--- config.mk ---
export PLATFORM = asap7
export DESIGN_NAME = cache_fill_arbiter
export DESIGN_NICKNAME = d
export VERILOG_FILES = /design/src/rtl/cache_arb_pkg.sv /design/src/rtl/cache_fill_arbiter_block_fill_seq.sv /design/src/rtl/cache_fill_arbiter.sv
export SDC_FILE = /design/constraint.sdc
export NUM_CORES = 1
export LEC_CHECK = 0
export BUFFER_PORTS_ARGS = -buffer_cell BUFx3_ASAP7_75t_R
export CELL_PAD_IN_SITES_DETAIL_PLACEMENT = 0
export CELL_PAD_IN_SITES_GLOBAL_PLACEMENT = 1
export CORE_MARGIN = 2
export CORE_UTILIZATION = 30
export CORNER = BC
export DETAILED_ROUTE_END_ITERATION = 8
export PLACE_DENSITY_LB_ADDON = 0.1
export SYNTH_ARGS = -nofsm -noshare
export SYNTH_HDL_FRONTEND = slang
export SYNTH_SLANG_ARGS = --single-unit
--- constraint.sdc ---
# times in ps, capacitances in fF
create_clock -name clk -period 150 [get_ports clk]
set_clock_uncertainty 10 [all_clocks]
set_input_delay 15 -clock clk [delete_from_list [all_inputs] [get_ports clk]]
set_output_delay 15 -clock clk [all_outputs]
set_load 5 [all_outputs]
--- src/rtl/cache_arb_pkg.sv ---
// Shared constants for the cache fill arbiter: geometry, FSM state codes,
// grant encodings and the block-offset mask helper.
package cache_arb_pkg;

    localparam int ADDR_W    = 16;
    localparam int DATA_W    = 16;
    localparam int BLK_WORDS = 8;
    localparam int WORD_W    = $clog2(BLK_WORDS);
    localparam int CNT_W     = WORD_W + 1;

    localparam logic [1:0] IDLE = 2'd0;
    localparam logic [1:0] FILL = 2'd1;
    localparam logic [1:0] DONE = 2'd2;

    localparam logic [1:0] GNT_NONE = 2'b00;
    localparam logic [1:0] GNT_IC   = 2'b01;
    localparam logic [1:0] GNT_DC   = 2'b10;

    // Byte-offset bits inside one block (words are 2 bytes wide).
    function automatic logic [ADDR_W-1:0] offsetMask();
        return ADDR_W'(2 * BLK_WORDS - 1);
    endfunction

endpackage

--- src/rtl/cache_fill_arbiter_block_fill_seq.sv ---
// Block fill sequencer: issues BLK_WORDS pipelined reads from a base address
// and counts returned words, flagging the last one.
module block_fill_seq
    import cache_arb_pkg::*;
(
    input  logic              clk,
    input  logic              rst_n,
    input  logic              active,
    input  logic [ADDR_W-1:0] baseAddr,
    input  logic              dataValid,
    output logic              memEn,
    output logic [ADDR_W-1:0] memAddr,
    output logic              recvFire,
    output logic [WORD_W-1:0] recvWord,
    output logic              lastWord
);

    localparam logic [CNT_W-1:0] CNT_FULL = CNT_W'(BLK_WORDS);
    localparam logic [CNT_W-1:0] CNT_LAST = CNT_W'(BLK_WORDS - 1);
    localparam logic [CNT_W-1:0] CNT_ONE  = CNT_W'(1);

    logic [CNT_W-1:0] issueCnt;
    logic [CNT_W-1:0] recvCnt;

    assign memEn    = active && (issueCnt < CNT_FULL);
    assign memAddr  = baseAddr + (ADDR_W'(issueCnt) << 1);
    // Responses beyond the block length are dropped here.
    assign recvFire = active && dataValid && (recvCnt < CNT_FULL);
    assign recvWord = recvCnt[WORD_W-1:0];
    assign lastWord = recvFire && (recvCnt == CNT_LAST);

    always_ff @(posedge clk or negedge rst_n) begin
        if (!rst_n) begin
            issueCnt <= '0;
            recvCnt  <= '0;
        end else if (!active) begin
            issueCnt <= '0;
            recvCnt  <= '0;
        end else begin
            if (memEn) begin
                issueCnt <= issueCnt + CNT_ONE;
            end
            if (recvFire) begin
                recvCnt <= recvCnt + CNT_ONE;
            end
        end
    end

endmodule

--- src/rtl/cache_fill_arbiter.sv ---
// Shares the main-memory read port between I-cache and D-cache block fills.
// Define ARB_RR_EN for round-robin arbitration; default is D-cache priority.
//
// state | meaning
// IDLE  | no fill in progress; arbitrate pending misses
// FILL  | issuing reads and steering returned words to the granted cache
// DONE  | one-cycle fill_done pulse to the granted cache
module cache_fill_arbiter
    import cache_arb_pkg::*;
(
    input  logic              clk,
    input  logic              rst_n,
    input  logic              ic_miss,
    input  logic [ADDR_W-1:0] ic_miss_addr,
    output logic              ic_fill_we,
    output logic [WORD_W-1:0] ic_fill_word,
    output logic [DATA_W-1:0] ic_fill_data,
    output logic              ic_fill_done,
    input  logic              dc_miss,
    input  logic [ADDR_W-1:0] dc_miss_addr,
    output logic              dc_fill_we,
    output logic [WORD_W-1:0] dc_fill_word,
    output logic [DATA_W-1:0] dc_fill_data,
    output logic              dc_fill_done,
    output logic              mem_en,
    output logic [ADDR_W-1:0] mem_addr,
    input  logic              mem_data_valid,
    input  logic [DATA_W-1:0] mem_data,
    output logic              busy,
    output logic [1:0]        grant
);

    logic [1:0]        state;
    logic [1:0]        nextGrant;
    logic [ADDR_W-1:0] baseAddr;
    logic [ADDR_W-1:0] missAddr;
`ifdef ARB_RR_EN
    logic [1:0]        lastGrant;
`endif

    logic              seqMemEn;
    logic [ADDR_W-1:0] seqAddr;
    logic              recvFire;
    logic [WORD_W-1:0] recvWord;
    logic              lastWord;
    logic              icWe;
    logic              dcWe;

    always_comb begin
        nextGrant = GNT_NONE;
        if (ic_miss && dc_miss) begin
`ifdef ARB_RR_EN
            nextGrant = (lastGrant == GNT_DC) ? GNT_IC : GNT_DC;
`else
            nextGrant = GNT_DC;
`endif
        end else if (dc_miss) begin
            nextGrant = GNT_DC;
        end else if (ic_miss) begin
            nextGrant = GNT_IC;
        end
    end

    assign missAddr = (nextGrant == GNT_DC) ? dc_miss_addr : ic_miss_addr;

    always_ff @(posedge clk or negedge rst_n) begin
        if (!rst_n) begin
            state    <= IDLE;
            grant    <= GNT_NONE;
            baseAddr <= '0;
`ifdef ARB_RR_EN
            lastGrant <= GNT_IC;
`endif
        end else begin
            case (state)
                IDLE: begin
                    if (nextGrant != GNT_NONE) begin
                        grant    <= nextGrant;
                        baseAddr <= missAddr & ~offsetMask();
                        state    <= FILL;
`ifdef ARB_RR_EN
                        lastGrant <= nextGrant;
`endif
                    end
                end
                FILL: begin
                    if (lastWord) begin
                        state <= DONE;
                    end
                end
                DONE: begin
                    state <= IDLE;
                    grant <= GNT_NONE;
                end
                default: begin
                    state <= IDLE;
                    grant <= GNT_NONE;
                end
            endcase
        end
    end

    block_fill_seq u_seq (
        .clk       (clk),
        .rst_n     (rst_n),
        .active    (state == FILL),
        .baseAddr  (baseAddr),
        .dataValid (mem_data_valid),
        .memEn     (seqMemEn),
        .memAddr   (seqAddr),
        .recvFire  (recvFire),
        .recvWord  (recvWord),
        .lastWord  (lastWord)
    );

    assign busy     = (state != IDLE);
    assign mem_en   = seqMemEn;
    assign mem_addr = seqMemEn ? seqAddr : '0;

    assign icWe = recvFire && (grant == GNT_IC);
    assign dcWe = recvFire && (grant == GNT_DC);

    assign ic_fill_we   = icWe;
    assign ic_fill_word = icWe ? recvWord : '0;
    assign ic_fill_data = icWe ? mem_data : '0;
    assign ic_fill_done = (state == DONE) && (grant == GNT_IC);

    assign dc_fill_we   = dcWe;
    assign dc_fill_word = dcWe ? recvWord : '0;
    assign dc_fill_data = dcWe ? mem_data : '0;
    assign dc_fill_done = (state == DONE) && (grant == GNT_DC);

endmodule
==> impl_metrics.py, run 1 <==
metrics = {
    "detailed_routing": {
        "firstDrtPassIters": 3,
        "drc": 0,
        "via_per_inst": 5.43,
        "vias": 2374,
        "ant_nets": 0,
        "avgRoutedWirePerCell_um": 1.89,
        "drt-initial-drc-count": 23,
        "routed_wl_um": 827,
    },
    "critical_path": {
        "criticalPathCategory": "flip-flop to output pin",
        "critical-path-top-delay-family": "simple AND/OR/NAND/NOR gates",
        "cp_common_cell": "BUFx6f",
        "critPathBufInv": 3,
        "r2r_slack_ps": -52,
        "slowest_stage": "DFFASRHQNx1",
        "required_ps": 125,
        "r2r-start": "state[1]",
        "max_stage_delay_ps": 49,
        "critPathArrivalTime_ps": 192,
        "cp_cell_sequence": "BUFx6f > AND5x2 > BUFx6f > AND2x4 > BUFx6f",
        "cp_max_fo": 7,
        "r2r_end": "baseAddr[14]",
        "startpoint_type": "flip-flop",
        "cp-end-kind": "output pin",
        "rr_worst_depth": 6,
    },
    "global_routing": {
        "grt_pass1_vias": 2362,
        "track_usage": 0.0555,
        "grt_max_degree": 25,
        "grt-ovfl-total": 0,
        "grt_pass1_wl_um": 1200,
    },
    "yosys": {
        "synth-seq-cells": 24,
        "synth.distinct_cells": 24,
        "syn_area_per_cell_um2": 0.126,
        "syn_inst": 193,
        "syn_area_um2": 24.3,
        "synth_ff_type": "DFFASRHQNx1",
        "seq_area_frac_synth": 0.374,
        "synth_warnings": 1,
        "synthArstFlopShare": 1.00,
    },
    "cts": {
        "cts_max_path_buffers": 2,
        "worstSkewPairLatency_ps": 36,
        "cts_tree": "built",
        "htree_num_levels": 1,
        "cts-root-buf": "BUFx2",
        "clk_pin_slew_worst_paths_ps": 30,
        "cts_made_buffers": 3,
        "cts_sinks": 24,
    },
    "floorplanning": {
        "die_x_um": 13,
        "rows": 32,
        "die_h_um": 13,
        "start_util": 0.316,
        "core_um2": 77.0,
        "io_pins": 115,
        "die_area_um2": 169,
    },
    "timing": {
        "setup-violations-final": 74,
        "max_slew.worst_pin.slew_ps": 80.1,
        "report.final.slew_viol_count": 0,
        "finalCritPeriodShare": 1.45,
        "rsz0062_at_grt": "true",
        "slew-limit-headroom": 0.750,
        "min_period_ps": 217,
        "fin_ws_ps": -67.4,
        "hold_viol": 0,
        "max_freq_mhz": 4600,
    },
    "status": {
        "violations": "setup timing",
        "status": "finished, violations left",
    },
    "layout": {
        "multi_input_area_um2": 16.2,
        "antenna_cells": 0,
        "syn2layout_area_growth_pct": 100,
        "ff_latch_area_um2": 9.10,
        "layout-drive-gt1-share": 0.686,
        "final_cell_mix": "BUFx6f, BUFx3, AND2x4, BUFx2",
        "nNetsFinal": 427,
        "final_util": 0.633,
        "fill_cells": 411,
        "layout_commonest_cell": "BUFx6f",
    },
    "job": {
        "cap_violations": 0,
    },
    "min_path": {
        "whs_path_depth": 5,
        "hold_path_class": "primary input to flip-flop",
        "hold_end": "baseAddr[11]",
        "hp-start": "ic_miss_addr[11]",
    },
    "power": {
        "vdd_drop_max_v": 0.0140,
        "p_leak_uw": 0.0375,
        "powerDensity_mw_per_mm2": 54300,
    },
    "placement": {
        "place_hpwl_um": 642,
        "place_ws_ps": -25.4,
        "gp_congestion": 0.538,
        "port_buffers": 105,
    },
}
## cell usage after synthesis (2+ instances only)
master / instances / area (µm²)
OA21x2: 2 / 0.204
AND4x1: 2 / 0.204
AOI21x1: 16 / 1.87
NAND2x1: 16 / 1.40
XNOR2x2: 2 / 0.321
OA211x2: 14 / 1.63
INVx1: 21 / 0.919
BUFx3: 6 / 0.525
OR3x1: 4 / 0.350
AND2x2: 41 / 3.59
AND3x1: 6 / 0.525
DFFASRHQNx1: 24 / 9.10
BUFx6f: 3 / 0.437
NOR2x1: 16 / 1.40
AND5x1: 2 / 0.233
BUFx2: 5 / 0.365
AO21x1: 4 / 0.350
INVx2: 3 / 0.175
## worst max-delay path by stage
| stage | from | endpoint | slack, ps | cells past startpoint |
|---|---|---|---|---|
| floorplan | u_seq.recvCnt[3] | ic_fill_data[10] | -13 | 4 |
| global placement | state[1] | ic_fill_data[5] | -25 | 5 |
| detailed placement | state[1] | ic_fill_data[4] | -25 | 5 |
| global route | state[1] | ic_fill_word[0] | -73 | 5 |
| CTS | state[0] | mem_addr[5] | -66 | 5 |
| finish | state[1] | ic_fill_word[0] | -67 | 5 |
## state kept, by name, indices dropped and copies added (netlist names)
name            flops
baseAddr           12
grant               2
state               2
u_seq.issueCnt      4
u_seq.recvCnt       4
## cells by family after synthesis
logic type | after synthesis | share of synthesized area
AND/OR/NAND/NOR | 88 | 0.321
buffers and inverters | 39 | 0.104
AO/OA/AOI/OAI | 38 | 0.184
flip-flops | 24 | 0.374
XOR/XNOR | 2 | 0.0132
other | 2 | 0.00360
## stage by stage
| stage | area, µm² | hold WS [ps] | total power, µW | std cells | TNS (ps) |
|---|---|---|---|---|---|
| final | 48.7 | 2.13 | 2650 | 437 | -4278 |
| after global routing | 48.7 | 0.969 | 2740 | 437 | -4755 |
| after CTS | 46.4 | 1.33 | 2490 | 430 | -4009 |
| after detailed placement | 39.8 | 10.5 | 2120 | 391 | -1347 |
| after global placement | 39.8 | 11.3 | 2120 | 391 | -1304 |
| after floorplan | 28.4 | -11.9 | 1670 | 216 | -646 |
## what timing repair did
action,in CTS,in global routing
endpoints found under the hold margin,38,0
pin swaps,7,15
resized for setup,110,52
setup endpoints to repair,77,79
gates cloned,2,3
setup buffers,3,7
hold buffers,31,0
## worst reg2reg max path: cells and delay by family, from the launching register on
family / cells / stage delay (ps)
buf+inv: 3 / 47
compound gates: 3 / 82
flops: 1 / 50
## layout make-up
| cell class | instances | share of cell area |
|---|---|---|
| inverters | 24 | 0.0254 |
| tie cells | 25 | 0.0224 |
| repair buffers | 168 | 0.387 |
| clock buffers | 4 | 0.00808 |
| well taps | 64 | 0.0383 |
| multi-input cells | 128 | 0.332 |
| flip-flops and latches | 24 | 0.187 |
## power breakdown
part           switching, µW  internal (µW)
logic                    918           1030
registers                146            418
clock network           71.7           57.3
## layer usage
| metal | GRT usage | wire, µm |
|---|---|---|
| M2 | 0.106 | 294 |
| M3 | 0.116 | 396 |
| M4 | 0.0245 | 69 |
| M5 | 0.0234 | 67 |
| M6 | 0 | 0 |
| M7 | 0 | 0 |
Power figures use the tool's default switching activity.
==> run 2: changes to the inputs <==
Settings changed: CORE_UTILIZATION 30 to 35.
Clock period 150 ps to 276 ps, I/O delays scaled along.
==> run 2 against run 1 <==
The run now ends clean. Cell count down 14%. Via count down 12%. Routed wire length down 18%. First-iteration DRC count up 140%. Critical endpoint is now dc_fill_data[14].
==> impl_metrics.py, run 2 (synthesis gave the netlist of run 1 again) <==
metrics = {
    "power": {
        "power.internal_uw": 553,
        "clkPwrFrac": 0.056,
        "p_leak_uw": 0.0219,
        "powerDensity_mw_per_mm2": 29600,
        "p_sw_uw": 500,
        "vdd_drop_max_v": 0.00551,
        "switching_share": 0.475,
        "pwr-share-comb": 0.662,
        "sequentialPowerShare": 0.282,
    },
    "global_routing": {
        "grt_pass1_vias": 2051,
        "grt_max_degree": 29,
        "track_usage": 0.0535,
        "grt_pass1_wl_um": 1060,
        "grt-ovfl-total": 0,
    },
    "min_path": {
        "hp-start": "ic_miss_addr[14]",
        "hold_path_class": "primary input to flip-flop",
        "whs_path_depth": 4,
        "hold_end": "baseAddr[14]",
    },
    "critical_path": {
        "critPathArrivalTime_ps": 229,
        "r2r-start": "state[1]",
        "rr_worst_depth": 4,
        "r2r_end": "baseAddr[4]",
        "cp-end-kind": "output pin",
        "startpoint_type": "flip-flop",
        "required_ps": 238,
        "criticalPathCategory": "flip-flop to output pin",
        "r2r_slack_ps": 92,
        "cp_max_fo": 20,
    },
    "cts": {
        "clk_pin_slew_worst_paths_ps": 32,
        "cts_tree": "built",
        "cts_sinks": 24,
        "cts_resized": 0,
        "cts_made_buffers": 3,
        "htree_num_levels": 1,
        "worstSkewPairLatency_ps": 37,
        "cts-root-buf": "BUFx2",
        "cts_max_path_buffers": 2,
    },
    "layout": {
        "largest_reg_flops": 12,
        "multi_input_area_um2": 12.6,
        "layout_commonest_cell": "BUFx3",
        "regMostFlops": "baseAddr",
        "ff_latch_area_um2": 9.10,
        "fill_cells": 400,
        "final_cell_mix": "BUFx3, AND2x2, DFFASRHQNx1, TIEHIx1, INVx1",
        "design_area_um2": 35.6,
        "syn2layout_area_growth_pct": 46.7,
        "largestRegisters": "baseAddr (12), u_seq.issueCnt (4), u_seq.recvCnt (4)",
        "nNetsFinal": 371,
        "antenna_cells": 0,
        "layout-drive-gt1-share": 0.565,
    },
    "floorplanning": {
        "die_h_um": 12.3,
        "start_util": 0.363,
        "io_pins": 115,
        "rows": 30,
        "die_area_um2": 152,
        "die_x_um": 12.3,
        "core_um2": 66.9,
    },
    "timing": {
        "min_period_ps": 267,
        "rsz0062_at_grt": "true",
        "fin_ws_ps": 9.49,
        "max_freq_mhz": 3750,
        "max_slew.worst_pin.slew_ps": 98.8,
        "report.final.slew_viol_count": 0,
        "hold_viol": 0,
        "slew-limit-headroom": 0.691,
        "finalCritPeriodShare": 0.966,
        "setup-violations-final": 0,
    },
    "detailed_routing": {
        "drt-initial-drc-count": 56,
        "routed_wl_um": 680,
        "avgRoutedWirePerCell_um": 1.80,
        "vias": 2090,
        "top_layer": "M5",
        "drc": 0,
        "wl_m4_um": 94,
        "wl_m3_um": 293,
        "firstDrtPassIters": 3,
        "ant_nets": 0,
        "via_per_inst": 5.54,
        "m2_length_um": 250,
    },
    "placement": {
        "place_ws_ps": 52.1,
        "placedInstanceArea_um2": 35.1,
        "gp_congestion": 0.531,
        "port_buffers": 105,
        "place_hpwl_um": 576,
    },
    "job": {
        "cap_violations": 0,
    },
    "status": {
        "status": "finished clean",
    },
}
run 2: power by group through the flow:
stage | Sequential [µW] | Clock, µW | Combinational (µW)
after global routing | 303 | 64.5 | 728
after CTS | 297 | 60.5 | 708
final | 297 | 59.1 | 698
after detailed placement | 302 | 0 | 705
after global placement | 301 | 0 | 703
after floorplan | 288 | 0 | 518
run 2: cell type report:
type / count / share of cell area
Multi-Input combinational cell: 128 / 0.353
Tie cell: 25 / 0.0307
Tap cell: 60 / 0.0491
Clock inverter: 1 / 0.00204
Timing Repair Buffer: 112 / 0.273
Sequential cell: 24 / 0.255
Clock buffer: 3 / 0.00613
Inverter: 24 / 0.0307
run 2: worst max-delay path by stage:
stage                     depth (start not counted)             start          endpoint  slack, ps
after detailed placement                          4  u_seq.recvCnt[3]   ic_fill_data[3]         52
final                                             4  u_seq.recvCnt[3]  dc_fill_data[14]          9
after global placement                            4  u_seq.recvCnt[3]  dc_fill_data[14]         53
after CTS                                         4  u_seq.recvCnt[3]   ic_fill_data[3]          6
after floorplan                                   4          grant[1]  dc_fill_data[10]         86
after global routing                              4  u_seq.recvCnt[3]   ic_fill_data[7]       -0.6
run 2: stage by stage:
step                hold slack (ps)  power (µW)  instances  utilization  setup TNS, ps
global placement               23.6        1000        369        0.524              0
global route                  0.216        1100        377        0.533          -3.14
detailed placement             23.0        1010        369        0.524              0
CTS                            1.11        1070        376        0.532              0
floorplan                     0.697         805        216            -              0
finish                         1.81        1050        377        0.533              0
run 2: worst max-delay path, stage by stage, from the launching register on:
cell	delay (ps)
DFFASRHQNx1	54
AND2x2	23
AND5x1	66
AND2x2	27
BUFx3	17
run 2: what timing repair did:
item                       CTS  global route
hold buffers                 3             1
hold endpoints to repair    25             1
setup endpoints to repair    0            13
setup buffers                0             0
run 2: layer usage:
metal  up-vias  global-route usage
M7           -                   0
M6           0                   0
M5           0              0.0191
M4          49              0.0331
M3         137               0.101
M2        1068               0.109
M1         836                   -
==> run 3: changes to the inputs <==
Clock period 276 ps to 323 ps, I/O delays scaled along.
==> run 3 against run 2 <==
Cell count fell by 1.3%. Sequential cell count is the same. Register-to-register slack gained 41 ps. Clock-buffer cell count did not move. Core utilization is 0.61 points lower. Critical path depth did not move.
==> impl_metrics.py, run 3 (synthesis gave the netlist of run 1 again) <==
metrics = {
    "critical_path": {
        "startpoint_type": "flip-flop",
        "criticalPathCategory": "flip-flop to output pin",
        "cp_cell_sequence": "INVx2 > AND5x1 > AND2x2 > BUFx3",
        "max_stage_delay_ps": 70,
        "cp-end-kind": "output pin",
        "slowest_stage": "DFFASRHQNx1",
        "required_ps": 281,
        "critPathArrivalTime_ps": 243,
        "cp_max_fo": 20,
    },
    "layout": {
        "nNetsFinal": 366,
        "layout.cells.non_filler": 372,
        "ff_latch_area_um2": 9.10,
        "layout-drive-gt1-share": 0.558,
        "fill_cells": 416,
        "antenna_cells": 0,
        "multi_input_area_um2": 12.6,
        "regMostFlops": "baseAddr",
        "layout_commonest_cell": "BUFx3",
        "largest_reg_flops": 12,
        "largestRegisters": "baseAddr (12), u_seq.issueCnt (4), u_seq.recvCnt (4)",
        "syn2layout_area_growth_pct": 45.0,
        "final_cell_mix": "BUFx3, AND2x2, DFFASRHQNx1, TIEHIx1, INVx1",
    },
    "cts": {
        "htree_num_levels": 1,
        "clk_pin_slew_worst_paths_ps": 32,
        "cts_tree": "built",
        "cts-root-buf": "BUFx2",
        "post-cts-setup-buffers": 0,
        "cts_made_buffers": 3,
        "cts_sinks": 24,
        "worstSkewPairLatency_ps": 37,
        "cts_max_path_buffers": 2,
    },
    "placement": {
        "gp_congestion": 0.531,
        "port_buffers": 105,
        "place_hpwl_um": 572,
        "dp.cells": 366,
    },
    "power": {
        "p_leak_uw": 0.0215,
        "powerDensity_mw_per_mm2": 25400,
        "vdd_drop_max_v": 0.00489,
    },
    "floorplanning": {
        "core_um2": 66.9,
        "rows": 30,
        "die_h_um": 12.3,
        "io_pins": 115,
        "die_area_um2": 152,
        "die_x_um": 12.3,
        "start_util": 0.363,
    },
    "timing": {
        "min_period_ps": 285,
        "max_freq_mhz": 3510,
        "finalCritPeriodShare": 0.882,
        "report.final.slew_viol_count": 0,
        "slew-limit-headroom": 0.591,
        "rsz0062_at_grt": "false",
        "hold_viol": 0,
        "setup-violations-final": 0,
        "max_slew.worst_pin.slew_ps": 131,
        "fin_setup_tns_ps": 0,
    },
    "global_routing": {
        "grt-ovfl-total": 0,
        "grt_max_degree": 29,
        "grt_pass1_vias": 1995,
        "grt_pass1_wl_um": 1050,
        "track_usage": 0.0532,
    },
    "detailed_routing": {
        "routed_wl_um": 675,
        "ant_nets": 0,
        "drc": 0,
        "vias": 2059,
        "via_per_inst": 5.53,
        "avgRoutedWirePerCell_um": 1.81,
        "firstDrtPassIters": 2,
        "drt-initial-drc-count": 8,
    },
    "min_path": {
        "hold_path_class": "primary input to flip-flop",
    },
    "job": {
        "cap_violations": 0,
    },
    "status": {
        "status": "finished clean",
    },
}
[run 3: cell types whose count changed in the layout (fill, tap and decap cells not counted), sizes merged]
cell	change
BUF	-5
[run 3: layout make-up]
type                       instances  area share
multi-input combinational        128       0.357
clock inverter                     1     0.00207
tap                               60      0.0496
clock buffer                       3     0.00621
sequential                        24       0.258
timing repair buffer             107       0.265
inverter                          24      0.0310
tie                               25      0.0310
[run 3: metrics by stage]
stage	setup WS, ps	total power [µW]	utilization	hold slack [ps]	cell area, µm²
after floorplan	128	688	-	5.40	25.3
after global placement	80.9	855	0.520	27.9	34.8
after detailed placement	81.4	856	0.520	27.8	34.8
after CTS	35.1	907	0.527	2.54	35.2
after global routing	26.4	932	0.527	1.85	35.2
final	38.1	895	0.527	3.34	35.2
[run 3: power by group]
| part | switching [µW] | total, µW | internal (µW) |
|---|---|---|---|
| combinational | 325 | 587 | 262 |
| clock | 36.4 | 51.0 | 14.6 |
| sequential | 63.6 | 258 | 194 |
[run 3: worst paths after layout]
path	from	end	slack (ps)	cells after the start
max	state[0]	dc_fill_data[6]	38	4
min	ic_miss	grant[1]	3	3
max reg2reg	state[0]	baseAddr[10]	133	3
min reg2reg	baseAddr[15]	baseAddr[15]	30	1
max in group asynchronous	rst_n	u_seq.recvCnt[1]	269	3
min in group asynchronous	rst_n	baseAddr[12]	10	3
[run 3: critical path, delay by kind of cell (launching register included)]
kind | cells | cell delay [ps]
AND/OR/NAND/NOR | 2 | 93
flip-flops | 1 | 70
buffers and inverters | 2 | 38
[run 3: timing repair]
| item | CTS | global route |
|---|---|---|
| endpoints found under the hold margin | 24 | 0 |
| hold buffers | 2 | 0 |
| gates resized for setup | 0 | 0 |
[run 3: metal layers]
metal	track usage	up-vias	wire length, µm
M7	0	-	0
M6	0	0	0
M5	0.0210	0	47
M4	0.0292	49	85
M3	0.0984	151	288
M2	0.113	1033	253
M1	-	826	-
